[src/rtl/counter_checker_satcnt.sv]
// Saturating up-counter; increments on inc and sticks at all-ones.
// Latency: count reflects inc one clock later.
// Backpressure: none; inc is accepted every cycle, saturation silently drops increments.
module counter_checker_satcnt #(
    parameter int W = 16
) (
    input  logic         clk,
    input  logic         reset,
    input  logic         inc,
    output logic [W-1:0] count
);

    always_ff @(posedge clk or negedge reset) begin
        if (!reset) begin
            count <= '0;
        end else if (inc && (count != '1)) begin
            count <= count + 1'b1;
        end
    end

endmodule

[config.mk]
export PLATFORM = asap7
export DESIGN_NAME = counter_checker_satcnt
export DESIGN_NICKNAME = d
export VERILOG_FILES = /design/src/rtl/counter_checker_satcnt.sv
export SDC_FILE = /design/constraint.sdc
export NUM_CORES = 1
export LEC_CHECK = 0
export BUFFER_PORTS_ARGS = -buffer_cell BUFx2_ASAP7_75t_R
export CELL_PAD_IN_SITES_DETAIL_PLACEMENT = 0
export CELL_PAD_IN_SITES_GLOBAL_PLACEMENT = 1
export CORE_ASPECT_RATIO = 0.75
export CORE_MARGIN = 1
export CORE_UTILIZATION = 43
export CORNER = BC
export DETAILED_ROUTE_END_ITERATION = 7
export GPL_TIMING_DRIVEN = 1
export HOLD_SLACK_MARGIN = 8.0
export PLACE_DENSITY = 0.76
export SLEW_MARGIN = 10
export SYNTH_ARGS = -nofsm -noshare
export SYNTH_HDL_FRONTEND = slang
export SYNTH_SLANG_ARGS = --single-unit
[constraint.sdc]
# times in ps, capacitances in fF
create_clock -name clk -period 250 [get_ports clk]
set_input_delay 25 -clock clk [delete_from_list [all_inputs] [get_ports clk]]
set_output_delay 25 -clock clk [all_outputs]
set_load 0.5 [all_outputs]
==> results of run 1 <==
## repair_timing
action | in CTS | in global routing
hold buffers | 3 | 0
resized for setup | 0 | 0
hold endpoints to repair | 17 | 0
## synth_stat cells
library cell  number  area share
AND2x2             1      0.0072
AO21x1             2       0.014
AOI21x1            1      0.0096
BUFx2              1      0.0060
BUFx6f             1       0.012
DFFASRHQNx1       16        0.50
INVx1             17       0.061
NAND2x1            1      0.0072
NOR2x1             2       0.014
NOR3x1             3       0.040
OA21x2             4       0.034
OAI21x1            3       0.029
OR3x1              9       0.065
OR4x1              8       0.067
OR5x1              1      0.0096
TIEHIx1            1      0.0036
XNOR2x1            4       0.057
XNOR2x2            5       0.066
## how the worst max path moves through the flow
stage | from | endpoint | slack (ps)
floorplan | count[3] | count[10] | 61
global placement | count[3] | count[10] | 53
detailed placement | count[3] | count[10] | 51
CTS | count[3] | count[10] | 47
global route | count[3] | count[10] | 42
finish | count[3] | count[10] | 46
## layer usage
layer	vias to the layer above	routed length [um]	GRT usage	part of all wire
M2	451	86	0.109	0.43
M6	0	0	0	0
M7	-	0	0	0
M5	0	7	0.0194	0.035
M1	313	-	-	-
M4	12	19	0.0320	0.096
M3	38	85	0.0951	0.43
## area by class of cell
type                            count  area, sq um  area share
Tie cell                           16        0.700      0.0458
Multi-Input combinational cell     44         5.10       0.334
Clock buffer                        3        0.219      0.0143
Timing Repair Buffer               21         1.53       0.100
Inverter                           17        0.744      0.0486
Sequential cell                    16         6.07       0.397
Tap cell                           32        0.933      0.0610
## worst register-to-register path, stage by stage (launching register included)
cell         delay (ps)
DFFASRHQNx1          61
OR4x1                40
OR3x1                42
OR4x1                38
XNOR2x1              11
## metrics by stage
step / cells / hold slack (ps) / utilization / instance area [sq um]
2_1_floorplan: 95 / 8.10 / - / 12.8
3_3_place_gp: 143 / 31.5 / 0.564 / 14.9
3_5_place_dp: 143 / 31.4 / 0.564 / 14.9
4_1_cts: 149 / 8.13 / 0.580 / 15.3
5_1_grt: 149 / 8.21 / 0.580 / 15.3
6_report: 149 / 7.73 / 0.580 / 15.3
## logic make-up after synthesis
logic type                after synthesis  share of synthesized area
AOI/OAI and AO/OA                      10                     0.0862
and+or+nand+nor                        25                      0.210
buffers and inverters                  19                     0.0790
xor gates and xnor gates                9                      0.123
DFF                                    16                      0.498
other                                   1                    0.00359
## power breakdown
part           internal, uW  switching, uW
Clock                  16.4           28.7
Sequential              132           40.4
Combinational          82.1           52.0
Total                   231            121
==> impl_results.md, run 1 <==
- Final setup viols: 0
- I/O Buffers: 18
- Min Tclk post-route: 204 ps
- Final worst setup slack: 46.1 ps
- Overall Global Routing Usage: 0.0516
- CP delay by family, top: simple AND/OR/NAND/NOR gates
- FILL cells: 155
- Routability Congestion: 0.470
- Initial Util: 0.462
- H-tree Lvls: 1
- CTS tree: built
- Routed wire length: 198 um
- Most common cell on crit path: OR4x1
- Vert. Die Dim: 6.61 um
- Peak VDD IR: 3.76 mV
- Endpoint type of the worst setup path: flip-flop
- Worst Clk Skew: 2.05 ps
- Max FO, Critical Path: 8
- Setup_tns: 0 ps
- FF-to-FF path depth: 4
- Worst hold path type: input port to async pin
- Startpoint types: flip-flop
- Bufs and invs on worst path: 0
- Fmax: 4900 MHz
- DR WL/cell: 1.33 um
- Worst slew pin tran: 51.9 ps
- Vias: 814
- Status: complete, no violations
- Antenna Diode Count: 0
- Most frequent cells in the layout: 24 x BUFx2, 17 x INVx1, 16 x DFFASRHQNx1, 16 x TIEHIx1, 9 x OR3x1
- Root Buffer: BUFx2
- Clock Latency Late Sink: 32 ps
- Largest registers: count x16
- Commonest non-fill, non-tap cell in the layout: BUFx2
- DRT antenna net count: 0
- Maximum Capacitance Violations: 0
- Critical Path Stages: 4
- Nets: 122
- Crit Path Class: flip-flop to flip-flop
- Grt total ovfl: 0
- Power Density: 23000 mW/mm^2
- Layout cell share with drive strength beyond 1: 0.291
- Max incr delay on CP: 61 ps
- Pre-CTS setup slack: 51.0 ps
- Num CTS Buffers: 3
- DR iter-0 viols: 29
- Worst r2r src: count[3]
- Pins Over Slew Limit: 0
- Site Rows: 16
- R2R setup slack: 46 ps
- CP arrival: 223 ps
- Post-Syn Area: 12.2 sq um
- Post-synth cell types: 18
- HPWL after detailed placement: 151 um
- Post-Synthesis Mean Instance Area: 0.152 sq um
- Total power: 352 uW
- Yosys reg bits: 16
- Cell Chain, Critical Path: OR4x1, OR3x1, OR4x1, XNOR2x1
- Clock Sinks: 16
- DIE WIDTH: 8.14 um
- Drt drc: 0
- RSZ-0062 raised after global routing: false
- Initial DRT Pass Iterations: 4
- Reg-to-reg critical path endpoint: count[10]
- Syn Inst Count: 80
- Slew headroom: 0.838
- Die area: 53.8 sq um
- First-pass GRT wire length: 347 um
- Post-CTS Setup Inserts: 0
- CP required: 269 ps
- CP max-delay cell: DFFASRHQNx1
- Via density: 5.46
- Area Overhead vs Synth: 25.6%
- Largest net degree at the start of global routing: 17
- Final worst path period share: 0.816
- Bufs on Longest Clock Path: 2
- Core area: 26.4 sq um
- Number of flip-flops in the largest register: 16
- Final hold violations: 0
- Clock-pin transition on the worst setup and hold timing paths: 19 ps
- Leakage power: 0.00668 uW
- Sequential fraction of the synthesis area: 0.498
- Top Ports: 19
- Ys Warns: 1
- Vias in the first global route: 802
- Top reg by flops: count
No activity file was read; power rests on OpenSTA's default activity.
==> inputs of run 2 (changes only) <==
--- a/config.mk
+++ b/config.mk
@@ -5,17 +5,18 @@
 export SDC_FILE = /design/constraint.sdc
 export NUM_CORES = 1
 export LEC_CHECK = 0
+export ABC_AREA = 1
 export BUFFER_PORTS_ARGS = -buffer_cell BUFx2_ASAP7_75t_R
 export CELL_PAD_IN_SITES_DETAIL_PLACEMENT = 0
 export CELL_PAD_IN_SITES_GLOBAL_PLACEMENT = 1
 export CORE_ASPECT_RATIO = 0.75
 export CORE_MARGIN = 1
-export CORE_UTILIZATION = 43
+export CORE_UTILIZATION = 41
 export CORNER = BC
 export DETAILED_ROUTE_END_ITERATION = 7
 export GPL_TIMING_DRIVEN = 1
 export HOLD_SLACK_MARGIN = 8.0
-export PLACE_DENSITY = 0.76
+export PLACE_DENSITY = 0.74
 export SLEW_MARGIN = 10
 export SYNTH_ARGS = -nofsm -noshare
 export SYNTH_HDL_FRONTEND = slang
==> constraint.sdc (replaced) <==
# times in ps, capacitances in fF
create_clock -name clk -period 170 [get_ports clk]
set_input_delay 17 -clock clk [delete_from_list [all_inputs] [get_ports clk]]
set_output_delay 17 -clock clk [all_outputs]
set_load 0.5 [all_outputs]
==> run 2 against run 1 <==
Against the previous run: critical endpoint is now count[0]; register-to-register slack worse by 44 ps; non-clock buffer count rose by 33; die area increased by 31%; highest routed layer unchanged.
==> impl_results.md, run 2 <==
- Status: complete, no violations
- FILL cells: 241 (+55%)
- Core area: 39.4 sq um (+49%)
- Die area: 70.4 sq um (+31%)
- Leakage power: 0.0139 uW (+110%)
- Yosys reg bits: 16 (unchanged)
- Post-route M2 wirelength: 127 um (+48%)
- Peak VDD IR: 10.7 mV (+180%)
- Site Rows: 20 (+4)
- Largest registers: count x16
- Sequential power share: 0.303 (-0.188)
- Worst hold path type: input port to async pin
- Routed wire length: 308 um (+56%)
- Vias: 1214 (+49%)
- Net Sw Power: 297 uW (+150%)
- Pre-CTS setup slack: 1.39 ps (-49.6 ps)
- Layout cell share with drive strength beyond 1: 0.436 (+0.145)
- CP arrival: 190 ps (-32 ps)
- CP required: 192 ps (-77 ps)
- Min Tclk post-route: 168 ps (-35.5 ps)
- Final setup viols: 0 (unchanged)
- Antenna Diode Count: 0 (unchanged)
- Largest net degree at the start of global routing: 17 (unchanged)
- Clock Sinks: 16 (unchanged)
- Initial DRT Pass Iterations: 1 (-3)
- Share of the synthesized area in the top cell type: 0.364 (-0.134)
- Area Overhead vs Synth: 41.2%
- Slew headroom: 0.832 (-0.00633)
- Core Util, Final: 0.598 (+0.0176)
- Top Ports: 19 (unchanged)
- Sequential fraction of the synthesis area: 0.364 (-0.134)
- Vias in the first global route: 1056 (+32%)
- Post-Synthesis Mean Instance Area: 0.134 sq um (-12%)
- Worst slew pin tran: 53.9 ps (+2.03 ps)
- Drt drc: 0 (unchanged)
- H-tree Lvls: 1 (unchanged)
- Sw frac: 0.387 (+0.0429)
- DR WL/cell: 1.31 um (-1.4%)
- I/O Buffers: 18 (unchanged)
- Multi-input gate area: 9.70 sq um (+90%)
- Clock power frac: 0.090 (-0.038)
- Synth area leader: DFFASRHQNx1
- Via density: 5.17 (-5.4%)
- DRT antenna net count: 0 (unchanged)
- Number of flip-flops in the largest register: 16 (unchanged)
- Final worst setup slack: 1.63 ps (-44.5 ps)
- CTS tree: built
- Syn Inst Count: 124 (+55%)
- Vert. Die Dim: 7.52 um (+14%)
- Grt total ovfl: 0 (unchanged)
- Clock-pin transition on the worst setup and hold timing paths: 21 ps (+2 ps)
- Fmax: 5940 MHz (+21%)
- Initial Util: 0.423 (-0.0385)
- Num CTS Buffers: 3 (unchanged)
- Top post-synthesis cells by area: DFFASRHQNx1 36%, XOR2x2 13%, NAND2x1 12%
- RSZ-0062 raised after global routing: true
- Most frequent cells after synthesis: 22 x INVx1, 22 x NAND2x1, 19 x NOR2x1, 16 x DFFASRHQNx1, 13 x XOR2x2
- Wire length on M4: 22 um (+16%)
- Worst Clk Skew: 2.66 ps (+0.609 ps)
- Maximum Capacitance Violations: 0 (unchanged)
- Final instance area: 23.5 sq um (+54%)
- Setup_tns: 0 ps (unchanged)
- Top reg by flops: count
- Comb power frac: 0.607 (+0.226)
- Routability Congestion: 0.487 (+3.6%)
- Clock Latency Late Sink: 33 ps (about the same)
- DR iter-0 viols: 0 (-100%)
- Final worst path period share: 0.990 (+0.175)
- Power Density: 32600 mW/mm^2 (+42%)
- DIE WIDTH: 9.36 um (+15%)
- Post-synth cell types: 17 (-1)
- HPWL after detailed placement: 247 um (+63%)
- Post-Syn Area: 16.7 sq um (+37%)
- FF/Latch Area: 6.07 sq um (unchanged)
- Crit Path Class: flip-flop to flip-flop
- Most frequent cells in the layout: 31 x BUFx3, 23 x BUFx2, 22 x INVx1
- Root Buffer: BUFx2
- Most used DFF post-synth: DFFASRHQNx1
- Endpoint type of the worst setup path: flip-flop
- Max FO, Critical Path: 6 (-2)
- M3 WL: 150 um (+76%)
- Bufs on Longest Clock Path: 2 (unchanged)
- Dpl cell area: 22.0 sq um (+48%)
- Final hold violations: 0 (unchanged)
- Commonest non-fill, non-tap cell in the layout: BUFx3
- First-pass GRT wire length: 493 um (+42%)
- Startpoint types: flip-flop
- Nets: 200 (+64%)
- Ys Warns: 1 (unchanged)
- Synth async-reset ratio: 1.00 (unchanged)
- Overall Global Routing Usage: 0.0561 (+0.00451)
- Pins Over Slew Limit: 0 (unchanged)
- Int Pwr: 471 uW (+100%)
[run 2: what timing repair did]
item / in CTS / in global routing
setup buffers: 1 / 11
pin swaps: 1 / 11
setup endpoints to repair: 1 / 9
endpoints found under the hold margin: 16 / 0
hold buffers: 2 / 0
gates resized for setup: 0 / 3
[run 2: critical path, stage by stage, from the launching register on]
cell         delay (ps)
DFFASRHQNx1          49
NOR2x1               18
NAND2x2              17
NOR2x2               14
AOI21x1              15
BUFx6f               18
XOR2x2               24
[run 2: cell type report]
class | count | share of cell area
clock buffers | 3 | 0.00929
inverters | 23 | 0.0458
multi-input cells | 83 | 0.412
flip-flops and latches | 16 | 0.258
well taps | 40 | 0.0496
tie cells | 16 | 0.0297
repair buffers | 54 | 0.196
[run 2: path summary, 6_finish.rpt]
| path | start | end | slack (ps) | cells past startpoint |
|---|---|---|---|---|
| max in group asynchronous | reset | count[7] | 147 | 3 |
| setup reg to reg | count[5] | count[0] | 2 | 6 |
| min in group clk | inc | count[2] | 20 | 5 |
| hold reg to reg | count[2] | count[2] | 52 | 2 |
| hold / removal | reset | count[3] | 11 | 3 |
| setup / recovery | count[5] | count[0] | 2 | 6 |
[run 2: kinds of logic (layout without fill, tap and decap cells)]
| family | Yosys count | in the layout | synth area share |
|---|---|---|---|
| compound gates | 11 | 11 | 0.0752 |
| xor+xnor | 13 | 13 | 0.125 |
| buf+inv | 24 | 80 | 0.0691 |
| flops | 16 | 16 | 0.364 |
| other cells | 1 | 16 | 0.00262 |
| simple gates | 59 | 59 | 0.364 |
[run 2: per-layer routing]
| metal | vias to the layer above | part of all wire | GRT usage |
|---|---|---|---|
| M1 | 493 | - | - |
| M2 | 648 | 0.41 | 0.129 |
| M3 | 56 | 0.49 | 0.110 |
| M4 | 17 | 0.071 | 0.0197 |
| M5 | 0 | 0.026 | 0.0171 |
| M6 | 0 | 0 | 0 |
| M7 | - | 0 | 0 |
[run 2: per-stage QoR]
stage / hold WS (ps) / total power (uW) / std cells
after detailed placement: 24.7 / 661 / 218
after global placement: 24.2 / 657 / 218
after CTS: 11.2 / 734 / 224
after floorplan: 0.0965 / 501 / 139
after global routing: 10.9 / 798 / 235
final: 11.2 / 768 / 235
[run 2: power by group through the flow]
stage	Sequential [uW]	Clock (uW)	Combinational, uW
floorplan	260	0	240
global placement	236	0	421
detailed placement	238	0	423
CTS	234	71.0	429
global route	236	74.9	487
finish	233	69.1	467
==> inputs of run 3 (changes only) <==
==> constraint.sdc (replaced) <==
# times in ps, capacitances in fF
create_clock -name clk -period 170 [get_ports clk]
set_input_delay 17 -clock clk [delete_from_list [all_inputs] [get_ports clk]]
set_output_delay 17 -clock clk [all_outputs]
set_load 10 [all_outputs]
==> run 3 against run 2 <==
Against the previous run: the run now ends with setup timing unresolved; utilization shrank 1.2 points; clock skew shrank 0.10 ps; first-iteration DRC count grew 3; global-route usage shrank 0.10 points; die area is the same; hold slack lost 1.0 ps; critical path depth grew 1; sequential power shrank 2%; critical path type unchanged; critical endpoint is now count[1]; largest cell class unchanged.
==> impl_results.md, run 3 (synthesized netlist as in run 2, its figures left out) <==
- Status: complete, but fails checks
- Failing checks: setup timing
- Net Sw Power: 458 uW (+54%)
- I/O Buffers: 18 (unchanged)
- Overall Global Routing Usage: 0.0551 (-0.00105)
- Root Buffer: BUFx2
- Worst Clk Skew: 2.56 ps (-0.102 ps)
- Endpoint type of the worst setup path: flip-flop
- Worst hold path type: input port to async pin
- Clock Latency Late Sink: 33 ps (about the same)
- Clock Sinks: 16 (unchanged)
- Final setup viols: 2 (+2)
- Placed cell count: 221 (+1.4%)
- Largest net degree at the start of global routing: 17 (unchanged)
- Vias: 1150 (-5.3%)
- Num CTS Buffers: 3 (unchanged)
- Comb power frac: 0.651 (+0.044)
- CP arrival: 191 ps (about the same)
- Maximum Capacitance Violations: 0 (unchanged)
- R2R setup slack: -0.9 ps (-3 ps)
- Bufs and invs on worst path: 1 (unchanged)
- Int Pwr: 480 uW (+1.9%)
- Bufs on Longest Clock Path: 2 (unchanged)
- Grt total ovfl: 0 (unchanged)
- FF-to-FF path depth: 7 (+1)
- Site Rows: 20 (unchanged)
- Number of flip-flops in the largest register: 16 (unchanged)
- Reg-to-reg critical path endpoint: count[1]
- CTS tree: built
- First-pass GRT wire length: 491 um (-0.41%)
- Final worst path period share: 1.01 (+0.0151)
- DIE WIDTH: 9.36 um (unchanged)
- Worst r2r src: count[3]
- CP delay by family, top: simple AND/OR/NAND/NOR gates
- Antenna Diode Count: 0 (unchanged)
- Via density: 5.00 (-3.2%)
- Commonest non-fill, non-tap cell in the layout: BUFx3
- Initial Util: 0.423 (unchanged)
- Vias in the first global route: 1112 (+5.3%)
- Startpoint types: flip-flop
- Top Ports: 19 (unchanged)
- Max FO, Critical Path: 6 (unchanged)
- Largest registers: count x16
- Routability Congestion: 0.507 (+4.1%)
- Max incr delay on CP: 47 ps (-2 ps)
- DR iter-0 viols: 3 (+3)
- Power Density: 40700 mW/mm^2 (+25%)
- CP required: 190 ps (-2 ps)
- Vert. Die Dim: 7.52 um (unchanged)
- CP max-delay cell: DFFASRHQNx1
- Dpl cell area: 22.2 sq um (+0.86%)
- Clock power frac: 0.104 (+0.014)
- Area Overhead vs Synth: 38.3%
- Min Tclk post-route: 171 ps (+2.58 ps)
- Non-Filler Instances: 230 (-2.1%)
- Worst slew pin tran: 52.6 ps (-1.36 ps)
- M3 WL: 147 um (-2.0%)
- Peak VDD IR: 14.5 mV (+35%)
- Slew headroom: 0.836 (+0.00426)
- Layout cell share with drive strength beyond 1: 0.432 (-0.00432)
- Top reg by flops: count
- DRT antenna net count: 0 (unchanged)
- H-tree Lvls: 1 (unchanged)
- HPWL after detailed placement: 246 um (-0.28%)
- Post-route M2 wirelength: 129 um (+1.6%)
- Clock-pin transition on the worst setup and hold timing paths: 22 ps (about the same)
- Initial DRT Pass Iterations: 4 (+3)
- Final instance area: 23.1 sq um (-2.0%)
- Cell Chain, Critical Path: NOR2x1, NAND2x2, NOR2x2, AOI21x1, BUFx6f, NAND2x1, OAI21x1
- Sequential power share: 0.245 (-0.058)
- RSZ-0062 raised after global routing: true
- DR WL/cell: 1.30 um (-0.81%)
- Core area: 39.4 sq um (unchanged)
- Fmax: 5850 MHz (-1.5%)
- Die area: 70.4 sq um (unchanged)
- Leakage power: 0.0135 uW (-2.8%)
- Highest routed layer: M5
- Nets: 194 (-3.0%)
- Final hold violations: 0 (unchanged)
- Final worst setup slack: -0.942 ps (-2.58 ps)
- Wire length on M4: 12 um (-45%)
- Pins Over Slew Limit: 0 (unchanged)
- Most frequent cells in the layout: 28 x BUFx3, 22 x BUFx2, 19 x INVx1, 19 x NOR2x1, 18 x NAND2x1
- Crit Path Class: flip-flop to flip-flop
- Routed wire length: 299 um (-2.9%)
- Sw frac: 0.489 (+0.101)
- Drt drc: 0 (unchanged)
run 3: worst max path at each step:
stage                  start        to  depth (start not counted)
CTS                 count[6]  count[2]                          7
global route        count[3]  count[1]                          7
floorplan           count[4]  count[0]                          5
finish              count[3]  count[1]                          7
global placement    count[5]  count[1]                          7
detailed placement  count[5]  count[1]                          7
run 3: tightest hold or removal path: cells and delay by family:
family	cells	cell delay, ps
buf+inv	3	51
run 3: power by group through the flow:
stage / Combinational [uW] / Clock [uW] / Sequential (uW)
2_1_floorplan: 401 / 0 / 263
3_3_place_gp: 594 / 0 / 234
3_5_place_dp: 597 / 0 / 234
4_1_cts: 600 / 99.6 / 230
5_1_grt: 629 / 104 / 232
6_report: 611 / 97.7 / 229
run 3: final cells by class:
| cell class | instances | area (sq um) |
|---|---|---|
| Clock buffer | 4 | 0.394 |
| Fill cell | 233 | 16.3 |
| Inverter | 23 | 1.11 |
| Multi-Input combinational cell | 83 | 9.64 |
| Sequential cell | 16 | 6.07 |
| Tap cell | 40 | 1.17 |
| Tie cell | 16 | 0.700 |
| Timing Repair Buffer | 48 | 3.98 |
run 3: through the flow:
stage	util	setup slack, ps	total power (uW)	setup TNS, ps	hold WS [ps]
2_1_floorplan	-	-20.0	665	-118	0.0965
3_3_place_gp	0.563	5.34	828	0	24.1
3_5_place_dp	0.563	3.43	831	0	24.6
4_1_cts	0.577	0.0415	929	0	11.4
5_1_grt	0.586	-4.11	965	-13.4	11.5
6_report	0.586	-0.942	938	-1.74	10.1
run 3: repair_timing:
action	in CTS	in global routing
gates cloned	0	0
pin swaps	2	10
endpoints found under the hold margin	16	0
setup buffers	0	3
gates resized for setup	0	2
setup endpoints to repair	1	6
hold buffers	2	0
run 3: layer usage:
metal	vias to the layer above	global-route usage
M1	482	-
M5	0	0.0140
M4	15	0.0180
M6	0	0
M7	-	0
M3	32	0.110
M2	621	0.127
